$ cat src/rtl/reorder_buffer.sv
// Circular reorder buffer: in-order allocation at the tail, out-of-order CDB completion,
// in-order retirement from the head, plus combinational operand-tag lookup with CDB bypass.
module reorder_buffer #(
  parameter int ROB_DEPTH = 8,
  parameter int IDX_W     = 3,
  parameter int DATA_W    = 32,
  parameter int REG_W     = 5
) (
  input  logic              clk_in,
  input  logic              rst_in,
  input  logic              flush_in,
  input  logic              alloc_valid_in,
  input  logic [REG_W-1:0]  alloc_dest_reg_in,
  input  logic              alloc_writes_reg_in,
  output logic              alloc_ready_out,
  output logic [IDX_W-1:0]  alloc_idx_out,
  input  logic              cdb_valid_in,
  input  logic [IDX_W-1:0]  cdb_rob_idx_in,
  input  logic [DATA_W-1:0] cdb_value_in,
  input  logic [IDX_W-1:0]  src1_idx_in,
  output logic              src1_ready_out,
  output logic [DATA_W-1:0] src1_value_out,
  input  logic [IDX_W-1:0]  src2_idx_in,
  output logic              src2_ready_out,
  output logic [DATA_W-1:0] src2_value_out,
  output logic              commit_valid_out,
  output logic [IDX_W-1:0]  commit_rob_idx_out,
  output logic [REG_W-1:0]  commit_dest_reg_out,
  output logic              commit_writes_reg_out,
  output logic [DATA_W-1:0] commit_value_out,
  output logic [IDX_W:0]    count_out
);

  logic [ROB_DEPTH-1:0] busy_q, busy_d;
  logic [ROB_DEPTH-1:0] ready_q, ready_d;
  logic [ROB_DEPTH-1:0] writes_q, writes_d;
  logic [REG_W-1:0]     dest_q [ROB_DEPTH];
  logic [REG_W-1:0]     dest_d [ROB_DEPTH];
  logic [DATA_W-1:0]    value_q [ROB_DEPTH];
  logic [DATA_W-1:0]    value_d [ROB_DEPTH];
  logic [IDX_W-1:0]     head_q, head_d;
  logic [IDX_W-1:0]     tail_q, tail_d;
  logic [IDX_W:0]       count_q, count_d;

  logic alloc_fire;
  logic commit_fire;
  logic src1_hit;
  logic src2_hit;

  assign alloc_ready_out = (count_q < (IDX_W+1)'(ROB_DEPTH));
  assign alloc_idx_out   = tail_q;
  assign alloc_fire      = alloc_valid_in && alloc_ready_out;

  assign commit_fire           = busy_q[head_q] && ready_q[head_q];
  assign commit_valid_out      = commit_fire;
  assign commit_rob_idx_out    = head_q;
  assign commit_dest_reg_out   = dest_q[head_q];
  assign commit_writes_reg_out = writes_q[head_q];
  assign commit_value_out      = value_q[head_q];
  assign count_out             = count_q;

  // Operand lookup: a CDB broadcast to a busy entry is forwarded in the same cycle.
  assign src1_hit       = cdb_valid_in && (cdb_rob_idx_in == src1_idx_in) && busy_q[src1_idx_in];
  assign src1_ready_out = busy_q[src1_idx_in] && (ready_q[src1_idx_in] || src1_hit);
  assign src1_value_out = src1_hit ? cdb_value_in : value_q[src1_idx_in];
  assign src2_hit       = cdb_valid_in && (cdb_rob_idx_in == src2_idx_in) && busy_q[src2_idx_in];
  assign src2_ready_out = busy_q[src2_idx_in] && (ready_q[src2_idx_in] || src2_hit);
  assign src2_value_out = src2_hit ? cdb_value_in : value_q[src2_idx_in];

  always_comb begin
    busy_d   = busy_q;
    ready_d  = ready_q;
    writes_d = writes_q;
    dest_d   = dest_q;
    value_d  = value_q;
    head_d   = head_q;
    tail_d   = tail_q;
    count_d  = count_q;
    if (flush_in) begin
      busy_d  = '0;
      ready_d = '0;
      head_d  = '0;
      tail_d  = '0;
      count_d = '0;
    end else begin
      if (cdb_valid_in && busy_q[cdb_rob_idx_in]) begin
        value_d[cdb_rob_idx_in] = cdb_value_in;
        ready_d[cdb_rob_idx_in] = 1'b1;
      end
      // Commit clears after the CDB update so a late duplicate write cannot revive the head.
      if (commit_fire) begin
        busy_d[head_q]  = 1'b0;
        ready_d[head_q] = 1'b0;
        head_d          = head_q + IDX_W'(1);
      end
      if (alloc_fire) begin
        busy_d[tail_q]   = 1'b1;
        ready_d[tail_q]  = 1'b0;
        dest_d[tail_q]   = alloc_dest_reg_in;
        writes_d[tail_q] = alloc_writes_reg_in;
        tail_d           = tail_q + IDX_W'(1);
      end
      case ({alloc_fire, commit_fire})
        2'b10:   count_d = count_q + (IDX_W+1)'(1);
        2'b01:   count_d = count_q - (IDX_W+1)'(1);
        default: count_d = count_q;
      endcase
    end
  end

  always_ff @(posedge clk_in) begin
    if (rst_in) begin
      busy_q   <= '0;
      ready_q  <= '0;
      writes_q <= '0;
      head_q   <= '0;
      tail_q   <= '0;
      count_q  <= '0;
      for (int i = 0; i < ROB_DEPTH; i++) begin
        dest_q[i]  <= '0;
        value_q[i] <= '0;
      end
    end else begin
      busy_q   <= busy_d;
      ready_q  <= ready_d;
      writes_q <= writes_d;
      dest_q   <= dest_d;
      value_q  <= value_d;
      head_q   <= head_d;
      tail_q   <= tail_d;
      count_q  <= count_d;
    end
  end

endmodule

$ cat config.mk
export PLATFORM = ihp-sg13g2
export DESIGN_NAME = reorder_buffer
export DESIGN_NICKNAME = d
export VERILOG_FILES = /design/src/rtl/reorder_buffer.sv
export SDC_FILE = /design/constraint.sdc
export NUM_CORES = 1
export LEC_CHECK = 0
export ABC_AREA = 0
export BUFFER_PORTS_ARGS = -buffer_cell sg13g2_buf_2
export CORE_MARGIN = 20
export CORE_UTILIZATION = 50
export DETAILED_ROUTE_END_ITERATION = 8
export MAX_ROUTING_LAYER = Metal4
export PLACE_DENSITY = 0.72
export SLEW_MARGIN = 10
export SYNTH_ARGS = -nofsm -noshare
export SYNTH_HDL_FRONTEND = slang
export SYNTH_SLANG_ARGS = --single-unit
$ cat constraint.sdc
create_clock -name clk_in -period 1.17 [get_ports clk_in]
set_input_delay 0.117 -clock clk_in [delete_from_list [all_inputs] [get_ports clk_in]]
set_output_delay 0.117 -clock clk_in [all_outputs]
set_load 0.03 [all_outputs]
* Yosys cells after proc, flatten, opt, wreduce, memory -nomap -nowiden
Cells that the tools add are included.
W data, S select, Z words.
** Word-level totals
- Output and inout port bits :: 116
- Input port bits :: 52
- Flip-flop bits (word level) :: 330
** Operators by class
- Equal/unequal tests :: 4
- Bitwise logic cells :: 13
- Muxes and demuxes :: 52
- Add/subtract/negate cells :: 4
- Magnitude comparators :: 16
- Reductions and logical operators :: 20
** Operator list (count)
- $bmux W32 S3 :: 3
- $mux W32 :: 9
- $bwmux W256 :: 1
- $demux W32 S3 :: 1
- $mux W8 :: 8
- $bwmux W40 :: 1
- $and A8 B8 Y8 :: 3
- $bmux W1 S3 :: 8
- $ge A4 B4 Y1 const B :: 5
- $lt A3 B4 Y1 const B :: 5
- $not A3 Y4 :: 5
- $not A8 Y8 :: 2
- $or A8 B8 Y8 :: 2
- $bmux W5 S3 :: 1
- $demux W5 S3 :: 1
- $mux W5 :: 3
- $logic_and A1 B1 Y1 :: 14
- $mux W1 :: 11
- $demux W1 S3 :: 3
- $ge A3 B1 Y1 const B :: 3
- $bwmux W8 :: 1
- $lt A4 B1 Y1 const B :: 2
- $pmux W4 S2 :: 1
- $add A3 B1 Y3 const B :: 2
- 11 further kinds :: 14

* Longest topological paths before layout
Gate-level depths: netlist of run 1.
- Word-level depth :: 12
- Mapped depth :: 10
- Depth with buffers taken out :: 5

* Least setup slack after synthesis of run 1
OpenSTA, ideal clock, no wires.
- Path kind :: flip-flop to output port
- Start point :: reg head_q[0] (netlist: commit_rob_idx_out[0])
- End point :: out commit_value_out[26]
- Arrival time :: 1211 ps
- Required time :: 1053 ps
- Slack :: -158 ps
- Buffers on the path :: 3
- Cell stages (with the launch flop) :: 7
- Path through :: dfrbpq_1 buf_8 buf_2 buf_2 mux2_1 a221oi_1 o21ai_1
** On the way
- Cells in the longest elaborated chain, start to end :: 4
** RTL lines
- from (decl) :: line 41 : logic [IDX_W-1:0] head_q, head_d;
- from (signal assigned) :: line 116 : head_q <= '0;
- from (signal assigned) :: line 129 : head_q <= head_d;
- $not A3 Y4 (implied by the code) :: line 59 : assign commit_value_out = value_q[head_q];
- $bmux W32 S3 :: line 59
- $mux W32 (implied by the code) (2 in a row) :: line 59
- to (decl) :: line 30 : output logic [DATA_W-1:0] commit_value_out,
No other way between the ends. The select of a mux whose other input is x is not followed.

* Final worst setup path of run 1
- Start point :: reg busy_q[0]
- End point :: out src1_value_out[14]
** On the way
- Cells in the longest elaborated chain, start to end :: 4
** RTL lines
- from (decl) :: line 34 : logic [ROB_DEPTH-1:0] busy_q, busy_d;
- from (signal assigned) :: line 124 : busy_q <= busy_d;
- $bmux W1 S3 :: line 63 : assign src1_hit = cdb_valid_in && (cdb_rob_idx_in == src1_idx_in) && busy_q[src1_idx_in];
- $mux W1 (implied by the code) :: line 63
- $logic_and A1 B1 Y1 :: line 63
- $mux W32 :: line 65 : assign src1_value_out = src1_hit ? cdb_value_in : value_q[src1_idx_in];
- to (decl) :: line 22 : output logic [DATA_W-1:0] src1_value_out,
No other way between the ends. The select of a mux whose other input is x is not followed.

==> results of run 1 <==
## registers in the layout, indices dropped and copies added, names as in the netlist
signal,flops
count_out,4
writes_q,8
dest_q,40
commit_rob_idx_out,3
value_q,256
busy_q,8
ready_q,8
alloc_idx_out,3
## final timing paths
path | cells after the start | startpoint | slack [ns] | to
hold reg to reg | 2 | dest_q[25]$_SDFFE_PP0P_ | 0.30 | dest_q[25]$_SDFFE_PP0P_
setup / recovery | 9 | busy_q[0]$_SDFF_PP0_ | -0.43 | src1_value_out[14]
setup reg to reg | 10 | busy_q[3]$_SDFF_PP0_ | -0.39 | value_q[145]$_SDFFE_PP0P_
hold / removal | 3 | cdb_value_in[19] | 0.05 | value_q[51]$_SDFFE_PP0P_
## synthesized netlist by cell type (all sizes together), types with 8 or more instances
master  number  area, sq um
nand2b      28          265
buf        306         3810
mux2       287         5210
nand2      281         2040
a221oi      35          508
xnor2        8          116
mux4       165         6290
nor2        88          664
and2        32          292
a21oi      238         2160
inv         27          151
nor2b      233         2120
o21ai       75          680
a22oi       46          499
nand3        9         81.6
dfrbpq     330        16200
## through the flow
| stage | setup WS, ns | TNS (ns) |
|---|---|---|
| 2_1_floorplan | -0.0533 | -1.14 |
| 4_1_cts | -0.480 | -82.93 |
| 5_1_grt | -0.557 | -122.78 |
| 3_3_place_gp | -0.285 | -63.88 |
| 6_report | -0.428 | -89.71 |
| 3_5_place_dp | -0.509 | -73.40 |
## per-layer routing
metal,up-vias,part of all wire
Metal1,9519,-
Metal2,9654,0.49
Metal3,1184,0.43
Metal4,0,0.078
Metal5,-,0
## kinds of logic after synthesis
| logic type | synth area share |
|---|---|
| and+or+nand+nor | 0.140 |
| muxes | 0.278 |
| AOI/OAI and AO/OA | 0.0929 |
| buffers and inverters | 0.0957 |
| DFF | 0.390 |
| xor gates and xnor gates | 0.00316 |
| other | 0.000175 |
## power groups by stage
stage | sequential [mW] | combinational (mW) | clock [mW]
final | 15.3 | 1.74 | 10.9
after global routing | 15.3 | 1.83 | 11.3
after CTS | 15.3 | 1.67 | 10.9
after detailed placement | 15.5 | 1.64 | 0
after global placement | 15.4 | 1.61 | 0
after floorplan | 15.4 | 1.19 | 0
## cell usage in the layout, fill, tap and decap left out, types with 6 or more instances in the layout
master and n:
a21oi_1 184, a21oi_2 54, a221oi_1 35, a22oi_1 46, and2_1 28, buf_1 197
buf_16 140, buf_2 158, buf_4 73, buf_8 208, dfrbpq_1 317, dfrbpq_2 13
inv_1 19, mux2_1 276, mux2_2 11, mux4_1 165, nand2_1 265, nand2_2 16
nand2b_1 25, nand3_1 9, nor2_1 49, nor2_2 39, nor2b_1 227, nor2b_2 6
o21ai_1 75, tiehi 330, xnor2_1 8
## layout make-up
class	instances	area, sq um	area share
repair buffers	719	12600	0.225
flip-flops and latches	330	16200	0.290
multi-input cells	1553	21800	0.391
tie cells	330	2400	0.0429
clock buffers	58	2630	0.0472
inverters	27	196	0.00351
## worst max-delay path: stages, from the launching register on
cell and delay, ns:
dfrbpq_1 0.23, mux4_1 0.21, mux2_1 0.13, nand2b_1 0.09, buf_8 0.11, buf_16 0.10
buf_16 0.09, buf_8 0.07, a21oi_2 0.07, buf_8 0.10
## timing repair
item / 4_1_cts / 5_1_grt
hold endpoints to repair: 2 / 0
gates resized for setup: 412 / 110
setup buffers: 85 / 42
hold buffers: 1 / 0
pin swaps: 64 / 56
setup endpoints to repair: 283 / 384
==> summary.txt, run 1 <==
Power
  • Cell area power density: 501 nW/um^2
  • Power Internal: 23.4 mW
  • Sequential share of power: 0.548
  • Switching power: 4.58 mW
  • VDD IR max: 12.5 mV
  • Leak: 2170 nW
  • Clock power frac: 0.390
  • Total power: 28.0 mW
  • Comb power frac: 0.062
  • Switch share: 0.164

Route
  • Routed Antenna Nets: 0
  • DRT Pass-1 Iters: 5
  • Final wirelength: 112 mm
  • Via count: 20,400
  • Initial DRC Count: 1,442
  • Post-detailed-route wirelength per cell: 37.2 microns
  • Routed vias/inst: 6.75
  • DRC Markers: 0
  • Metal2 WL: 54.9 mm
  • Metal4 routed WL: 8.74 mm
  • Metal3 Routed Length: 48.5 mm

Placement
  • DP Area: 48,000 sq um
  • Placed cells: 2,857
  • Final estimated routing congestion in global placement: 0.648
  • Port bufs: 167
  • Hpwl dp: 79.8 mm

Timing
  • RSZ-0062 raised after global routing: yes
  • WHS: 0.0497 ns
  • FMAX: 626 MHz
  • Final hold violations: 0
  • Min Clock Period, post-route: 1.60 ns
  • Final Setup Violations: 300
  • Worst Skew: 0.00970 ns
  • Worst Setup Slack, final: -0.428 ns
  • Max-fanout violation count: 0
  • Crit share post-route: 1.37
  • Worst-Margin Slew: 0.311 ns
  • Slew HR: 0.876
  • Final Max Tran Viols: 0

Clock network
  • # H-tree levels: 3
  • Clk slew on worst S/H paths: 0.02 ns
  • Num CTS Buffers: 51
  • Clock Path Buffers: 3
  • Clock Latency Late Sink: 0.29 ns
  • CTS sink count: 330
  • CTS tree: built
  • Root Driver: buf_16

Floorplan
  • Core region area: 81,500 sq um
  • Die ar.: 107,000 sq um
  • Chip width: 328 microns
  • Ports: 168
  • Well Taps: 0
  • Die Ht: 328 microns
  • Standard-cell rows: 75
  • Starting Density: 0.508

Global route
  • Metal4 Usage GRT: 0.0108
  • First-pass GRT wire length: 162 mm
  • Largest net degree at the start of global routing: 9
  • Vias in the first global route: 20,400
  • GR peak layer: Metal2
  • Global route overflow: 0
  • Metal3 usage in global routing: 0.204
  • Initial antenna violation count: 0
  • Total Routing Usage GR: 0.180
  • Metal2 Use GR: 0.320

Finish
  • Share of cells above drive strength 1: 0.246
  • Area growth from synthesis to layout: 34.7%
  • Fill cell count: 3,459
  • Post-route cell area: 55,800 sq um
  • # diodes: 0
  • Nets: 3,064
  • Final Non-Filler Cells: 3,017
  • Post-layout util: 0.684

Synth
  • Register area share after synthesis: 0.390
  • YS warnings: 1
  • Cell area after synthesis: 41,400 sq um
  • Main synth FF type: dfrbpq_1
  • Post-synth cell types: 38
  • Cells after Synth: 2,217
  • Mean Syn Cell Area: 18.7 sq um
  • Post-synthesis register bit count: 330

Run status
  • Status: finished with violations
  • Failing checks: setup timing

Critical path
  • CP Launch Type: flop
  • WP data arrival: 1.48 ns
  • Required time worst endpoint: 1.05 ns
  • Worst Path Class, Setup: reg2out
  • Critical path peak fanout: 8
  • Crit. End Element: primary output

Min path
  • Hold/Removal Path Class: in2reg

Run
  • Max cap viols: 0
(Power assumes the default switching activity.)
==> run 2, diff against run 1 <==
--- a/config.mk
+++ b/config.mk
@@ -12,6 +12,7 @@
 export DETAILED_ROUTE_END_ITERATION = 8
 export MAX_ROUTING_LAYER = Metal4
 export PLACE_DENSITY = 0.72
+export SETUP_SLACK_MARGIN = 0.05
 export SLEW_MARGIN = 10
 export SYNTH_ARGS = -nofsm -noshare
 export SYNTH_HDL_FRONTEND = slang
==> run 2 against run 1 <==
Effect of this change: the run still ends with setup timing unresolved; global-route usage decreased by 0.56 points; hold slack improved by 0.0064 ns; critical path depth increased by 1; combinational power about the same; register-to-register slack about the same; via count increased by 0.68%; sequential power about the same; sequential cell count unchanged; clock power about the same; cell count increased by 0.60%; clock skew decreased by 0.00075 ns; largest power group unchanged; worst setup slack got worse by 0.11 ns.
==> summary.txt, run 2 (same netlist as run 1, synthesis figures left out) <==
Run status
  • Status: finished with violations
  • Failing checks: setup timing

Power
  • Switch share: 0.164
  • Power Internal: 23.4 mW
  • Leak: 2180 nW
  • Sequential share of power: 0.548
  • Total power: 28.0 mW
  • Cell area power density: 497 nW/um^2
  • Comb power frac: 0.062
  • VDD IR max: 8.60 mV
  • Clock power frac: 0.390
  • Switching power: 4.58 mW

Floorplan
  • Core region area: 81,500 sq um
  • Standard-cell rows: 75
  • Well Taps: 0
  • Die Ht: 328 microns
  • Die ar.: 107,000 sq um
  • Starting Density: 0.508
  • Ports: 168
  • Chip width: 328 microns

Placement
  • DP Area: 48,000 sq um
  • Final estimated routing congestion in global placement: 0.635
  • Place WS: -0.382 ns
  • Hpwl dp: 79.1 mm
  • Port bufs: 167

Finish
  • Fill cell count: 3,269
  • Share of cells above drive strength 1: 0.268
  • Area growth from synthesis to layout: 35.9%
  • # diodes: 0
  • Area occupied by multi-input gates: 22,000 sq um
  • Commonest non-fill, non-tap cell in the layout: tiehi
  • Largest registers: value_q: 256 flops, dest_q: 40 flops
  • Max reg flops: 256
  • Reg with most FFs: value_q
  • Post-route cell area: 56,300 sq um
  • Most frequent cells in the layout: tiehi (330), dfrbpq_1 (317), nand2_1 (251), mux2_1 (247), nor2b_1 (225)
  • Nets: 3,082
  • Post-layout util: 0.690
  • Flip-flop and latch area: 16,200 sq um

Critical path
  • RR Startpoint: commit_rob_idx_out[0]$_SDFFE_PP0P_
  • Crit Reg-Reg Endpoint: ready_q[1]$_SDFF_PP0_
  • Critical path peak fanout: 4
  • Crit. End Element: primary output
  • Worst Path Class, Setup: reg2out
  • Setup slack, reg-to-reg: -0.40 ns
  • WP data arrival: 1.59 ns
  • Reg2reg path depth: 11
  • Required time worst endpoint: 1.05 ns
  • CP Launch Type: flop

Timing
  • Slew HR: 0.874
  • Final Max Tran Viols: 0
  • Max-fanout violation count: 0
  • Crit share post-route: 1.46
  • Worst-Margin Slew: 0.315 ns
  • WHS: 0.0562 ns
  • Worst Skew: 0.00895 ns
  • FMAX: 587 MHz
  • Final Setup Violations: 287
  • Min Clock Period, post-route: 1.70 ns
  • Final hold violations: 0
  • RSZ-0062 raised after global routing: yes
  • Worst Setup Slack, final: -0.535 ns

Run
  • Max cap viols: 0

Clock network
  • Num CTS Buffers: 51
  • Clk slew on worst S/H paths: 0.02 ns
  • Clock Latency Late Sink: 0.28 ns
  • CTS Hold Bufs: 0
  • Clock Path Buffers: 3
  • Root Driver: buf_16
  • CTS tree: built
  • # H-tree levels: 3
  • CTS sink count: 330

Route
  • Via count: 20,500
  • DRC Markers: 0
  • Routed Antenna Nets: 0
  • Final wirelength: 112 mm
  • Initial DRC Count: 1,477
  • DRT Pass-1 Iters: 8
  • Post-detailed-route wirelength per cell: 36.9 microns
  • Routed vias/inst: 6.75

Min path
  • Hold depth: 3
  • Hold_sp: cdb_value_in[9]
  • Hold Path End: value_q[9]$_SDFFE_PP0P_
  • Hold/Removal Path Class: in2reg

Global route
  • First-pass GRT wire length: 157 mm
  • Initial antenna violation count: 0
  • Global route overflow: 0
  • Largest net degree at the start of global routing: 9
  • Total Routing Usage GR: 0.175
  • Vias in the first global route: 19,900
==> run 2: worst max-delay path, cell delays in order (launching register included) <==
cell      delay, ns
dfrbpq_2       0.21
buf_2          0.09
buf_8          0.08
buf_16         0.07
mux2_1         0.16
a22oi_1        0.13
nor2_1         0.07
a221oi_1       0.22
buf_2          0.17
inv_4          0.03
buf_8          0.07
==> run 2: power groups by stage <==
stage / sequential (mW) / combinational, mW / clock [mW]
floorplan: 15.4 / 1.20 / 0
global route: 15.3 / 1.83 / 11.3
detailed placement: 15.4 / 1.62 / 0
global placement: 15.4 / 1.59 / 0
CTS: 15.3 / 1.64 / 10.9
finish: 15.3 / 1.75 / 10.9
==> run 2: layout make-up <==
type / instances / share of cell area
tie: 330 / 0.0426
inverter: 27 / 0.00355
multi-input combinational: 1553 / 0.391
clock buffer: 58 / 0.0467
sequential: 330 / 0.288
timing repair buffer: 737 / 0.228
==> run 2: per-stage QoR <==
| step | instances | setup TNS [ns] |
|---|---|---|
| 6_report | 3035 | -98.46 |
| 5_1_grt | 3035 | -119.50 |
| 4_1_cts | 2983 | -94.09 |
| 3_5_place_dp | 2859 | -76.16 |
| 3_3_place_gp | 2858 | -67.84 |
| 2_1_floorplan | 2546 | -0.00754 |
==> run 2: worst max-delay path by stage <==
stage | cells past startpoint | to | start
final | 10 | commit_value_out[0] | commit_rob_idx_out[0]$_SDFFE_PP0P_
after detailed placement | 9 | src1_value_out[30] | src1_idx_in[2]
after CTS | 9 | src1_value_out[31] | busy_q[7]$_SDFF_PP0_
after global routing | 10 | commit_value_out[0] | commit_rob_idx_out[0]$_SDFFE_PP0P_
after global placement | 9 | src1_value_out[30] | src1_idx_in[2]
after floorplan | 7 | count_out[2]$_SDFFE_PP0P_ | commit_rob_idx_out[0]$_SDFFE_PP0P_
==> run 2: timing repair <==
item / in CTS / in global routing
setup buffers: 68 / 69
pin swaps: 59 / 80
resized for setup: 342 / 255
setup endpoints to repair: 375 / 428
==> run 2: routing by layer <==
metal   global-route usage  up-vias  wire length (microns)
Metal3               0.194     1147                  47500
Metal5                   -        -                      0
Metal2               0.315     9802                  56200
Metal1                   -     9547                      -
Metal4              0.0101        0                   8230
==> run 3, diff against run 2 <==
--- a/config.mk
+++ b/config.mk
@@ -7,11 +7,11 @@
 export LEC_CHECK = 0
 export ABC_AREA = 0
 export BUFFER_PORTS_ARGS = -buffer_cell sg13g2_buf_2
+export CAP_MARGIN = 20
 export CORE_MARGIN = 20
-export CORE_UTILIZATION = 50
+export CORE_UTILIZATION = 40
 export DETAILED_ROUTE_END_ITERATION = 8
 export MAX_ROUTING_LAYER = Metal4
-export PLACE_DENSITY = 0.72
 export SETUP_SLACK_MARGIN = 0.05
 export SLEW_MARGIN = 10
 export SYNTH_ARGS = -nofsm -noshare
==> run 3 against run 2 <==
Effect of this change: the run still ends with setup timing unresolved; highest routed layer unchanged; combinational power hardly changed; via count is 3.3% lower; sequential cell count stayed put; first-iteration DRC count is 16% lower; global-route usage is 2.9 points lower; sequential power hardly changed; clock-buffer cell count stayed put; critical path depth is 2 lower.
==> summary.txt, run 3 (same netlist as run 1, synthesis figures left out) <==
Clock network
  • Clock Path Buffers: 3
  • CTS sink count: 330
  • CTS tree: built
  • # H-tree levels: 3
  • Root Driver: buf_16
  • Clk slew on worst S/H paths: 0.03 ns
  • Clock Latency Late Sink: 0.28 ns
  • Num CTS Buffers: 51

Placement
  • Place WS: -0.410 ns
  • Final estimated routing congestion in global placement: 0.639
  • Port bufs: 167
  • DP Area: 48,400 sq um
  • Hpwl dp: 83.8 mm
  • Placed cells: 2,895

Route
  • Post-detailed-route wirelength per cell: 36.3 microns
  • DRC Markers: 0
  • DRT Pass-1 Iters: 5
  • Routed vias/inst: 6.45
  • Metal4 routed WL: 4.63 mm
  • Metal3 Routed Length: 50.4 mm
  • Initial DRC Count: 1,241
  • Final wirelength: 111 mm
  • Via count: 19,800
  • Routed Antenna Nets: 0
  • Metal2 WL: 56.4 mm

Critical path
  • Setup slack, reg-to-reg: -0.33 ns
  • Critical Path Source: busy_q[7]$_SDFF_PP0_
  • Crit Reg-Reg Endpoint: value_q[147]$_SDFFE_PP0P_
  • CP endpoint: src2_value_out[31]
  • Reg2reg path depth: 10
  • CP Launch Type: flop
  • Crit. End Element: primary output
  • Required time worst endpoint: 1.05 ns
  • Critical path peak fanout: 4
  • WP data arrival: 1.55 ns
  • Worst Path Class, Setup: reg2out
  • RR Startpoint: busy_q[4]$_SDFF_PP0_

Finish
  • Largest registers: value_q: 256 flops, dest_q: 40 flops
  • Reg with most FFs: value_q
  • Most frequent cells in the layout: tiehi (330), dfrbpq_1 (315), nand2_1 (269), mux2_1 (246), buf_1 (231)
  • Final Non-Filler Cells: 3,071
  • Commonest non-fill, non-tap cell in the layout: tiehi
  • # diodes: 0
  • Post-route cell area: 56,500 sq um
  • Share of cells above drive strength 1: 0.253
  • Nets: 3,118
  • Area growth from synthesis to layout: 36.4%
  • Fill cell count: 5,197
  • Max reg flops: 256

Floorplan
  • Core region area: 102,000 sq um
  • Standard-cell rows: 84
  • Die Ht: 362 microns
  • Ports: 168
  • Chip width: 362 microns
  • Starting Density: 0.406
  • Well Taps: 0
  • Die ar.: 131,000 sq um

Run status
  • Failing checks: setup timing
  • Status: finished with violations

Global route
  • Vias in the first global route: 19,900
  • Global route overflow: 0
  • Initial antenna violation count: 0
  • First-pass GRT wire length: 160 mm
  • Total Routing Usage GR: 0.146
  • Largest net degree at the start of global routing: 9

Timing
  • Min Clock Period, post-route: 1.67 ns
  • Worst-Margin Slew: 0.264 ns
  • Max-fanout violation count: 0
  • Worst Setup Slack, final: -0.495 ns
  • Final Max Tran Viols: 0
  • RSZ-0062 raised after global routing: yes
  • Final hold violations: 0
  • FMAX: 600 MHz
  • Slew HR: 0.895
  • Final Setup Violations: 281
  • Crit share post-route: 1.42
  • Worst Skew: 0.00550 ns
  • Fin Setup TNS: -85.17 ns

Power
  • VDD IR max: 15.5 mV
  • Cell area power density: 496 nW/um^2
  • Leak: 3380 nW

Min path
  • Hold_sp: cdb_value_in[5]
  • Hold/Removal Path Class: in2reg

Run
  • Max cap viols: 0
run 3: where the power goes:
part | internal (mW) | switching [mW]
Combinational | 0.929 | 0.853
Sequential | 15.3 | 0.0114
Clock | 7.20 | 3.70
run 3: worst min path at each step:
stage	cells past startpoint	endpoint
6_report	3	value_q[5]$_SDFFE_PP0P_
5_1_grt	3	value_q[177]$_SDFFE_PP0P_
4_1_cts	3	value_q[40]$_SDFFE_PP0P_
3_5_place_dp	2	dest_q[38]$_SDFFE_PP0P_
3_3_place_gp	2	dest_q[39]$_SDFFE_PP0P_
2_1_floorplan	2	dest_q[35]$_SDFFE_PP0P_
run 3: routing by layer:
| layer | vias to the layer above | track usage | share of wire |
|---|---|---|---|
| Metal1 | 9629 | - | - |
| Metal2 | 9461 | 0.254 | 0.51 |
| Metal3 | 725 | 0.174 | 0.45 |
| Metal4 | 0 | 0.00357 | 0.042 |
| Metal5 | - | - | 0 |
run 3: timing repair:
action,CTS,global route
pin swaps,69,65
hold buffers,5,0
hold endpoints to repair,10,0
resized for setup,365,171
setup buffers,55,68
setup endpoints to repair,377,423
run 3: area by class of cell:
type | count | area [sq um] | area share
inverter | 27 | 216 | 0.00382
clock buffer | 58 | 2630 | 0.0466
timing repair buffer | 773 | 13300 | 0.235
multi-input combinational | 1553 | 21800 | 0.385
sequential | 330 | 16200 | 0.287
tie | 330 | 2400 | 0.0424
run 3: per-stage QoR:
step                      total power, mW  hold WS [ns]  utilization
final                                28.0        0.0490        0.554
after global routing                 28.5       0.00513        0.554
after CTS                            28.0       0.00222        0.535
after detailed placement             17.1         0.289        0.474
after global placement               17.1         0.287        0.474
after floorplan                      16.6         0.276            -
run 3: worst max-delay path, stage by stage, from the launching register on:
cell	delay, ns
dfrbpq_2	0.21
mux4_1	0.20
and2_1	0.11
a22oi_1	0.08
nor2_2	0.12
buf_8	0.13
buf_1	0.09
mux2_2	0.21
buf_4	0.11
